$ cat src/rtl/pc_sequencer_pkg.sv
// Shared definitions for the fetch-PC sequencer: NPC control codes,
// fetch FSM state encodings and the architectural reset vector.
package pc_sequencer_pkg;

   // NPC control codes carried by the instruction in D
   localparam logic [3:0] NPC_NONE = 4'd0;
   localparam logic [3:0] NPC_beq  = 4'd1;
   localparam logic [3:0] NPC_bne  = 4'd2;
   localparam logic [3:0] NPC_blez = 4'd3;
   localparam logic [3:0] NPC_bgtz = 4'd4;
   localparam logic [3:0] NPC_bltz = 4'd5;
   localparam logic [3:0] NPC_bgez = 4'd6;
   localparam logic [3:0] NPC_j    = 4'd7;
   localparam logic [3:0] NPC_jal  = 4'd8;
   localparam logic [3:0] NPC_jr   = 4'd9;

   // Fetch FSM states
   localparam logic [1:0] S_IDLE = 2'd0;
   localparam logic [1:0] S_REQ  = 2'd1;
   localparam logic [1:0] S_HOLD = 2'd2;

   // PC loaded on reset
   localparam logic [31:0] RESET_PC = 32'h0000_3000;

endpackage

$ cat src/rtl/pc_sequencer_sel_mux.sv
// Next-PC priority selector: redirect beats branch/jump target beats PC+4.
module pc_sel_mux (
   input  logic        redir_valid_i,
   input  logic [31:0] redir_pc_i,
   input  logic [3:0]  branch_i,
   input  logic [31:0] next_pc_i,
   input  logic [31:0] pc4_i,
   output logic [31:0] sel_o
);
   import pc_sequencer_pkg::*;

   // Fixed priority; targets pass through unaligned so the exception logic sees them
   always_comb begin
      sel_o = pc4_i;
      if (redir_valid_i)
         sel_o = redir_pc_i;
      else if (branch_i != NPC_NONE)
         sel_o = next_pc_i;
   end

endmodule

$ cat src/rtl/pc_sequencer.sv
// Architectural PC owner and instruction-fetch sequencer. Issues one
// req/ack fetch per instruction, presents the result to the F/D register
// and steps the PC once D accepts it (or on an exception/eret redirect).
module pc_sequencer #(
   parameter logic [31:0] RESET_PC = pc_sequencer_pkg::RESET_PC
) (
   input  logic        clk,
   input  logic        reset,
   input  logic        i_stall,
   input  logic [3:0]  i_branch,
   input  logic [31:0] i_nextPC,
   input  logic        i_redir_valid,
   input  logic [31:0] i_redir_pc,
   input  logic        i_imem_ack,
   input  logic [31:0] i_imem_rdata,
   output logic        o_imem_req,
   output logic [31:0] o_imem_addr,
   output logic [31:0] o_PC_F,
   output logic [31:0] o_PC4_F,
   output logic [31:0] o_instr_F,
   output logic        o_valid_F
);
   import pc_sequencer_pkg::*;

   logic [1:0]  state_q, state_d;
   logic [31:0] pc_q, pc_d;
   logic [31:0] instr_q, instr_d;
   logic        valid_q, valid_d;
   logic        pend_valid_q, pend_valid_d;
   logic [31:0] pend_pc_q, pend_pc_d;
   logic [31:0] pc4;
   logic [31:0] sel_pc;

   assign pc4 = pc_q + 32'd4;

   pc_sel_mux u_sel (
      .redir_valid_i (i_redir_valid),
      .redir_pc_i    (i_redir_pc),
      .branch_i      (i_branch),
      .next_pc_i     (i_nextPC),
      .pc4_i         (pc4),
      .sel_o         (sel_pc)
   );

   // Fetch FSM next-state: the request address stays at pc_q until ack, so
   // redirects seen mid-fetch are parked and applied when the ack arrives
   always_comb begin
      state_d      = state_q;
      pc_d         = pc_q;
      instr_d      = instr_q;
      valid_d      = valid_q;
      pend_valid_d = pend_valid_q;
      pend_pc_d    = pend_pc_q;
      case (state_q)
         S_IDLE: begin
            state_d = S_REQ;
            if (i_redir_valid) pc_d = i_redir_pc;
         end
         S_REQ: begin
            valid_d = 1'b0;
            if (i_redir_valid) begin
               pend_valid_d = 1'b1;
               pend_pc_d    = i_redir_pc;
            end
            if (i_imem_ack) begin
               if (pend_valid_q || i_redir_valid) begin
                  // wrong-path data: drop it and refetch from the redirect target
                  pc_d         = i_redir_valid ? i_redir_pc : pend_pc_q;
                  pend_valid_d = 1'b0;
               end else begin
                  instr_d = i_imem_rdata;
                  valid_d = 1'b1;
                  state_d = S_HOLD;
               end
            end
         end
         S_HOLD: begin
            // redirect flushes the held instruction even under stall
            if (i_redir_valid || !i_stall) begin
               pc_d    = sel_pc;
               valid_d = 1'b0;
               state_d = S_REQ;
            end
         end
         default: state_d = S_IDLE;
      endcase
   end

   // State registers with synchronous active-low reset
   always_ff @(posedge clk) begin
      if (!reset) begin
         state_q      <= S_IDLE;
         pc_q         <= RESET_PC;
         instr_q      <= 32'd0;
         valid_q      <= 1'b0;
         pend_valid_q <= 1'b0;
         pend_pc_q    <= 32'd0;
      end else begin
         state_q      <= state_d;
         pc_q         <= pc_d;
         instr_q      <= instr_d;
         valid_q      <= valid_d;
         pend_valid_q <= pend_valid_d;
         pend_pc_q    <= pend_pc_d;
      end
   end

   assign o_imem_req  = (state_q == S_REQ);
   assign o_imem_addr = pc_q;
   assign o_PC_F      = pc_q;
   assign o_PC4_F     = pc4;
   assign o_instr_F   = instr_q;
   assign o_valid_F   = valid_q;

endmodule

$ cat config.mk
export PLATFORM = ihp-sg13g2
export DESIGN_NAME = pc_sequencer
export DESIGN_NICKNAME = d
export VERILOG_FILES = /design/src/rtl/pc_sequencer_pkg.sv /design/src/rtl/pc_sequencer_sel_mux.sv /design/src/rtl/pc_sequencer.sv
export SDC_FILE = /design/constraint.sdc
export NUM_CORES = 1
export LEC_CHECK = 0
export ABC_CLOCK_PERIOD_IN_PS = 1900
export BUFFER_PORTS_ARGS = -buffer_cell sg13g2_buf_2
export CAP_MARGIN = 10
export CELL_PAD_IN_SITES_DETAIL_PLACEMENT = 1
export CELL_PAD_IN_SITES_GLOBAL_PLACEMENT = 1
export CORE_ASPECT_RATIO = 1.2
export CORE_MARGIN = 35
export CORE_UTILIZATION = 42
export CTS_BUF_LIST = sg13g2_buf_8
export DETAILED_ROUTE_END_ITERATION = 16
export PLACE_DENSITY = 0.83
export SETUP_SLACK_MARGIN = 0.1
export SLEW_MARGIN = 40
export SYNTH_ARGS = -nofsm -noshare
export SYNTH_HDL_FRONTEND = slang
export SYNTH_HIERARCHICAL = 1
export SYNTH_SLANG_ARGS = --single-unit
$ cat constraint.sdc
create_clock -name clk -period 1.9 [get_ports clk]
set_input_delay 0.19 -clock clk [delete_from_list [all_inputs] [get_ports clk]]
set_output_delay 0.19 -clock clk [all_outputs]
set_load 0.005 [all_outputs]
$ cat ihp-sg13g2_excerpts/config.mk
# From ihp-sg13g2/config.mk (excerpt)
# A value set with ?= is a default, which the design's own settings replace.
export DONT_USE_CELLS += \
sg13g2_lgcp_1 \
sg13g2_sighold \
sg13g2_slgcp_1 \
sg13g2_dfrbp_2
export MIN_ROUTING_LAYER    ?= Metal2
export MAX_ROUTING_LAYER    ?= Metal5
$ cat ihp-sg13g2_excerpts/tech.lef
# From ihp-sg13g2/lef/sg13g2_tech.lef (excerpt)
LAYER Metal2
  TYPE ROUTING ;
  DIRECTION VERTICAL ;
  PITCH 0.48 ;
  WIDTH 0.20 ;
END Metal2
LAYER Metal3
  TYPE ROUTING ;
  DIRECTION HORIZONTAL ;
  PITCH 0.42 ;
  WIDTH 0.20 ;
END Metal3
LAYER Metal4
  TYPE ROUTING ;
  DIRECTION VERTICAL ;
  PITCH 0.48 ;
  WIDTH 0.20 ;
END Metal4
LAYER Metal5
  TYPE ROUTING ;
  DIRECTION HORIZONTAL ;
  PITCH 0.42 ;
  WIDTH 0.20 ;
END Metal5
# From ihp-sg13g2/lef/sg13g2_stdcell.lef (excerpt)
SITE CoreSite
  CLASS CORE ;
  SIZE 0.48 BY 3.78 ;
END CoreSite
$ cat ihp-sg13g2_excerpts/setRC.tcl
# From ihp-sg13g2/setRC.tcl (excerpt)
# kohm/um and pF/um, for estimates until the routed wires are extracted.
set_layer_rc -layer Metal2 -resistance 2.53519E-03 -capacitance 1.69121E-04
set_layer_rc -layer Metal3 -resistance 1.54329E-03 -capacitance 1.82832E-04
set_layer_rc -layer Metal4 -resistance 6.31424E-04 -capacitance 1.66454E-04
set_layer_rc -layer Metal5 -resistance 6.84051E-04 -capacitance 8.57431E-05
set_wire_rc -signal -resistance 2.07259E-03 -capacitance 1.73072E-04
set_wire_rc -clock -resistance 2.48603E-03 -capacitance 1.44812E-04
$ cat ihp-sg13g2_excerpts/cells.lib
/* An excerpt, not the whole library; the values are those that the flow read. Cells: for some kinds
   of gate, the type with the most total area after synthesis. Some cells of the worst setup path
   after layout are included. Delay tables are given for some arcs of that path. Other cells,
   attributes and tables are omitted. */
/* ihp-sg13g2/lib/sg13g2_stdcell_typ_1p20V_25C.lib */
library (sg13g2_stdcell_typ_1p20V_25C) {
  delay_model : table_lookup;
  capacitive_load_unit (1,pf);
  leakage_power_unit : "1pW";
  time_unit : "1ns";
  voltage_unit : "1V";
  nom_temperature : 25;
  nom_voltage : 1.2;
  operating_conditions (sg13g2_stdcell_typ_1p20V_25C) {
    process : 1;
    temperature : 25;
    voltage : 1.2;
  }
  lu_table_template (TIMING_DELAY_7x7ds1) {
    variable_1 : input_net_transition;
    variable_2 : total_output_net_capacitance;
  }
  cell (sg13g2_a21oi_1) {
    area : 9.072;
    cell_leakage_power : 114.477;
    pin (Y) {
      direction : "output";
      function : "!((A1*A2)+B1)";
    }
    pin (A1) {
      direction : "input";
      capacitance : 0.00301392;
    }
    pin (A2) {
      direction : "input";
      capacitance : 0.00304949;
    }
    pin (B1) {
      direction : "input";
      capacitance : 0.00287829;
    }
  }
  cell (sg13g2_a21oi_2) {
    area : 14.5152;
    pin (Y) {
      direction : "output";
      function : "!((A1*A2)+B1)";
      timing () {
        related_pin : "A1";
        timing_sense : negative_unate;
        timing_type : combinational;
        cell_fall (TIMING_DELAY_7x7ds1) {
          index_1 ("0.0186, 0.0966, 0.174, 0.3294, 0.6408, 1.263, 2.5074");
          index_2 ("0.001, 0.0468, 0.078, 0.1296, 0.216, 0.36, 0.6");
          values ( \
            "0.0360945, 0.133629, 0.197825, 0.303535, 0.480483, 0.774502, 1.26474", \
            "0.0637239, 0.17566, 0.240317, 0.346135, 0.522742, 0.817585, 1.30751", \
            "0.0806653, 0.212489, 0.280869, 0.38807, 0.564745, 0.85905, 1.34941", \
            "0.103948, 0.270867, 0.350547, 0.467041, 0.647822, 0.942339, 1.43191", \
            "0.136403, 0.357858, 0.45845, 0.598073, 0.801582, 1.10925, 1.60085", \
            "0.179835, 0.48178, 0.614215, 0.795996, 1.04603, 1.40259, 1.93011", \
            "0.237309, 0.647697, 0.831107, 1.07427, 1.40553, 1.85557, 2.48591" \
          );
        }
      }
    }
    pin (A1) {
      direction : "input";
      capacitance : 0.00581304;
    }
    pin (A2) {
      direction : "input";
      capacitance : 0.00608028;
    }
    pin (B1) {
      direction : "input";
      capacitance : 0.00564011;
    }
  }
  cell (sg13g2_buf_1) {
    area : 7.2576;
    cell_leakage_power : 110.317;
    pin (X) {
      direction : "output";
      function : "A";
    }
    pin (A) {
      direction : "input";
      capacitance : 0.00226339;
    }
  }
  cell (sg13g2_dfrbpq_1) {
    area : 48.9888;
    cell_leakage_power : 510.516;
    pin (Q) {
      direction : "output";
      function : "IQ";
    }
    pin (CLK) {
      direction : "input";
      capacitance : 0.00276968;
    }
    pin (D) {
      direction : "input";
      capacitance : 0.00141962;
    }
    pin (RESET_B) {
      direction : "input";
      capacitance : 0.00508666;
    }
    ff (IQ,IQN) {
      clear : "RESET_B'";
      clocked_on : "CLK";
      next_state : "D";
    }
  }
  cell (sg13g2_dfrbpq_2) {
    area : 50.8032;
    pin (Q) {
      direction : "output";
      function : "IQ";
      timing () {
        related_pin : "CLK";
        timing_sense : non_unate;
        timing_type : rising_edge;
        cell_rise (TIMING_DELAY_7x7ds1) {
          index_1 ("0.0186, 0.0966, 0.174, 0.3294, 0.6408, 1.263, 2.5074");
          index_2 ("0.001, 0.0468, 0.078, 0.1296, 0.216, 0.36, 0.6");
          values ( \
            "0.167479, 0.239245, 0.282804, 0.354412, 0.474129, 0.673521, 1.006", \
            "0.205028, 0.276785, 0.320311, 0.392013, 0.511729, 0.711206, 1.04357", \
            "0.230715, 0.302456, 0.345941, 0.417511, 0.537241, 0.736556, 1.0695", \
            "0.269105, 0.340814, 0.384362, 0.455974, 0.575667, 0.774967, 1.10725", \
            "0.3243, 0.396061, 0.439583, 0.511148, 0.630938, 0.830225, 1.16242", \
            "0.400433, 0.47233, 0.515871, 0.587529, 0.707205, 0.906748, 1.23883", \
            "0.502744, 0.575123, 0.618683, 0.690349, 0.810033, 1.00941, 1.34157" \
          );
        }
      }
    }
    pin (CLK) {
      direction : "input";
      capacitance : 0.00277906;
    }
    pin (D) {
      direction : "input";
      capacitance : 0.00142328;
    }
    pin (RESET_B) {
      direction : "input";
      capacitance : 0.00513072;
    }
    ff (IQ,IQN) {
      clear : "RESET_B'";
      clocked_on : "CLK";
      next_state : "D";
    }
  }
  cell (sg13g2_mux2_1) {
    area : 18.144;
    cell_leakage_power : 246.339;
    pin (X) {
      direction : "output";
      function : "(!S*A0)+(S*A1)";
    }
    pin (A0) {
      direction : "input";
      capacitance : 0.00278055;
    }
    pin (A1) {
      direction : "input";
      capacitance : 0.00288461;
    }
    pin (S) {
      direction : "input";
      capacitance : 0.00505031;
    }
  }
  cell (sg13g2_nor3_1) {
    area : 9.072;
    cell_leakage_power : 95.0841;
    pin (Y) {
      direction : "output";
      function : "!(A+B+C)";
    }
    pin (A) {
      direction : "input";
      capacitance : 0.00301098;
    }
    pin (B) {
      direction : "input";
      capacitance : 0.00302226;
    }
    pin (C) {
      direction : "input";
      capacitance : 0.00289876;
    }
  }
}
**Use of the excerpt's cells after synthesis**

Cells by type:

| cell | count | area (sq um) |
|---|---|---|
| dfrbpq_1 | 100 | 4898.9 |
| mux2_1 | 126 | 2286.1 |
| buf_1 | 86 | 624.2 |
| a21oi_1 | 67 | 607.8 |
| nor3_1 | 63 | 571.5 |
| other types (25) | 326 | 3358.5 |
| all cells | 768 | 12347.0 |

**Worst setup path after layout, arc by arc**

Extracted parasitics: loads include the wires, and delays are computed at the effective capacitance, not at the whole load.

- Kind: register -> register
- Launch clock arrival: 0.2365 ns

Arc by arc:

| cell | pins | transitions | wire delay to the input (ns) | input transition (ns) | fanout | load capacitance (pF) | arc delay (ns) | output arrival (ns) |
|---|---|---|---|---|---|---|---|---|
| dfrbpq_2 | CLK -> Q | rise -> rise | 0.0000 | 0.0323 | 4 | 0.0178 | 0.2003 | 0.4368 |
| and4_2 | D -> X | rise -> rise | 0.0001 | 0.0487 | 4 | 0.0209 | 0.2219 | 0.6588 |
| and3_2 | B -> X | rise -> rise | 0.0004 | 0.0750 | 3 | 0.0268 | 0.1945 | 0.8537 |
| buf_1 | A -> X | rise -> rise | 0.0006 | 0.0787 | 2 | 0.0088 | 0.0983 | 0.9526 |
| nand4_1 | D -> Y | rise -> fall | 0.0000 | 0.0460 | 1 | 0.0114 | 0.1751 | 1.1278 |
| xnor2_1 | B -> Y | fall -> fall | 0.0002 | 0.1629 | 2 | 0.0150 | 0.1808 | 1.3087 |
| mux2_1 | A1 -> X | fall -> fall | 0.0003 | 0.1149 | 1 | 0.0042 | 0.1454 | 1.4544 |
| mux2_1 | A0 -> X | fall -> fall | 0.0000 | 0.0403 | 1 | 0.0072 | 0.1266 | 1.5810 |
| nand2b_1 | B -> Y | fall -> rise | 0.0001 | 0.0459 | 1 | 0.0070 | 0.0540 | 1.6351 |
| a21oi_2 | A1 -> Y | rise -> fall | 0.0001 | 0.0458 | 1 | 0.0047 | 0.0540 | 1.6891 |
| a221oi_1 | C1 -> Y | fall -> rise | 0.0000 | 0.0540 | 1 | 0.0064 | 0.1148 | 1.8039 |
| nor3_1 | C -> Y | rise -> fall | 0.0001 | 0.1484 | 1 | 0.0031 | 0.0640 | 1.8680 |

- Arrival: 1.8680 ns
- Data required time: 2.0137 ns
- Slack: 0.1457 ns

==> metrics.yaml <==
synth.area.top_cells: "dfrbpq_1 40%, mux2_1 19%, buf_1 5.1%, a21oi_1 4.9%, nor3_1 4.6%"
yosys.area_share.simple_pct: 20.6
grt_max_degree: 17
post-place-cells: 1106
cp.arrival_ps: 1870
ys_seq_area_share_pct: 39.7
synth_cells: 768
ys_seq_elements: 100
layout-drive-gt1-share_pct: 25.6
instances_no_fill: 1158
metal2_length_mm: 20.9
synth_ff_type: "dfrbpq_1"
slew_headroom_pct: 83.2
hpwl_mm: 31.3
synth_common_cells: "126 x mux2_1, 100 x dfrbpq_1, 86 x buf_1"
muxShareOfSynthArea_pct: 18.8
ir_drop_mv: 7.90
nFillCells: 2009
die_w_um: 227
dieArea_um2: 58400
clock_path_buffers: 2
timing_hold_violations_final: 0
power.density_nw_per_um2: 329
gp_congestion: 0.560
worstSkewPairLatency_ps: 240
setup_viol: 0
grt_first_pass_wirelength_mm: 53.1
p_leak_nw: 751
antenna_found_initial: 0
yosysTopAreaCell: "dfrbpq_1"
wl_metal4_um: 936
taps: 0
drc_errors: 0
synth.distinct_cells: 30
dr.first_iter.drc_count: 404
core-area_um2: 28400
route.metal3.wl_mm: 15.4
yosys.area.top_type_share_pct: 39.7
synth-compound-area-share_pct: 9.42
cts_made_buffers: 17
wirelength_mm: 37.3
tritoncts: "built"
diodes: 0
grt_use_total_pct: 8.14
violations: "fanout limit"
worstPathRequired_ps: 2010
ioPinCount: 235
fin_crit_sh_pct: 92.3
avgRoutedWirePerCell_um: 32.2
synth_comb_area_leader: "simple AND/OR/NAND/NOR gates"
final_nets: 1253
fin_tns_setup_ps: 0
die_h_um: 258
worstSetupStartpointType: "register"
post-route-min-period_ps: 1750
final_util_pct: 56.0
avgSynthCellArea_um2: 16.1
portBuffers: 234
ant_nets: 0
status: "complete, but fails checks"
clkTransAtPathRegs_ps: 40
mappedNetlistArea_um2: 12300
drv_fanout: 1
synth_xor_area_share_pct: 3.41
cp-end-kind: "register"
hold_class: "input pin to register"
maxCapViolations: 0
worstPathMaxFanout: 4
rsz0062_at_grt: "true"
cts_htree_levels: 4
max_freq_ghz: 0.570
fin_total_pwr_mw: 5.23
worst_pin_slew_ps: 422
slew_violations: 0
overflow: 0
start_util_pct: 43.5
grt_pass1_vias: 6819
cts_root_buffer: "buf_8"
areaGrowthSynthToFinish_pct: 28.7
clock_skew_ps: 7.38
clock_sinks: 100
vias: 6659
dr.pass1.iters: 4
worst-setup-path-type: "register to register"
yosysWarnings: 4
num_rows: 48
synth_most_common_cell: "mux2_1"
vias_per_cell: 5.75
-- registers in the layout, summed over array words and instances (netlist names) --
| register | flops |
|---|---|
| pend_valid_q | 1 |
| pend_pc_q | 32 |
| o_instr_F | 32 |
| o_PC_F | 32 |
| state_q | 2 |
| o_valid_F | 1 |
-- cell type report --
cell class / instances / area [µm²] / area share [%]
multi-input combinational: 552 / 6510 / 40.9
sequential: 100 / 4920 / 30.9
clock inverter: 12 / 65.3 / 0.411
inverter: 6 / 32.7 / 0.206
clock buffer: 17 / 401 / 2.52
timing repair buffer: 371 / 3240 / 20.4
tie: 100 / 726 / 4.57
-- worst paths after layout --
check	from	end	slack [ps]	depth (start not counted)
setup / recovery	o_PC_F[2]	o_PC_F[26]	150	11
hold / removal	i_imem_ack	pend_valid_q	150	2
setup reg to reg	o_PC_F[2]	o_PC_F[26]	150	11
hold reg to reg	pend_pc_q[4]	pend_pc_q[4]	300	2
-- power breakdown --
part / switching, mW / internal, mW
clock network: 0.553 / 0.672
registers: 0.0684 / 3.00
logic: 0.478 / 0.458
-- metal layers --
| metal | share of wire [%] | vias to the layer above | GRT usage [%] |
|---|---|---|---|
| Metal1 | - | 3439 | - |
| Metal2 | 56 | 3074 | 21.4 |
| Metal3 | 41 | 146 | 12.2 |
| Metal4 | 2.5 | 0 | 0 |
| Metal5 | 0 | - | 0 |
-- what timing repair did --
action,in CTS,in global routing
hold buffers,0,0
setup endpoints to repair,12,20
setup buffers,2,21
resized for setup,3,22
pin swaps,2,24
-- cells in the final DEF, fill, tap and decap left out, drive strengths merged --
cell type,Yosys,final
a21o,2,2
a21oi,67,67
a221oi,34,34
and2,36,36
and3,5,5
and4,2,2
buf,109,388
dfrbpq,100,100
inv,6,18
mux2,128,128
nand2,77,77
nand2b,34,34
nand3,49,49
nand4,10,10
nor2,3,3
nor2b,2,2
nor3,63,63
nor4,5,5
o21ai,4,4
or2,1,1
or4,1,1
tiehi,1,100
xnor2,24,24
xor2,5,5
-- per-stage QoR --
step                      worst slack, ps  instance area, µm²  hold slack, ps
final                                 146               15900             150
after global routing                 44.8               15900             125
after CTS                             103               15600             131
after detailed placement            -1.11               15100             292
after global placement               87.5               15100             286
after floorplan                       202               13100             276
-- critical path, cell delays in order (launching register included) --
cell and delay [ps]:
dfrbpq_2 200, and4_2 220, and3_2 190, buf_1 100, nand4_1 180, xnor2_1 180
mux2_1 150, mux2_1 130, nand2b_1 50, a21oi_2 50, a221oi_1 110, nor3_1 60
-- cell families (layout without fill, tap and decap cells) --
kind of cell	Yosys count	in the layout
AO/OA/AOI/OAI	107	107
multiplexers	128	128
XOR/XNOR	29	29
flip-flops	100	100
AND/OR/NAND/NOR	288	288
buffers and inverters	115	406
other	1	100
(Power assumes the default switching activity.)
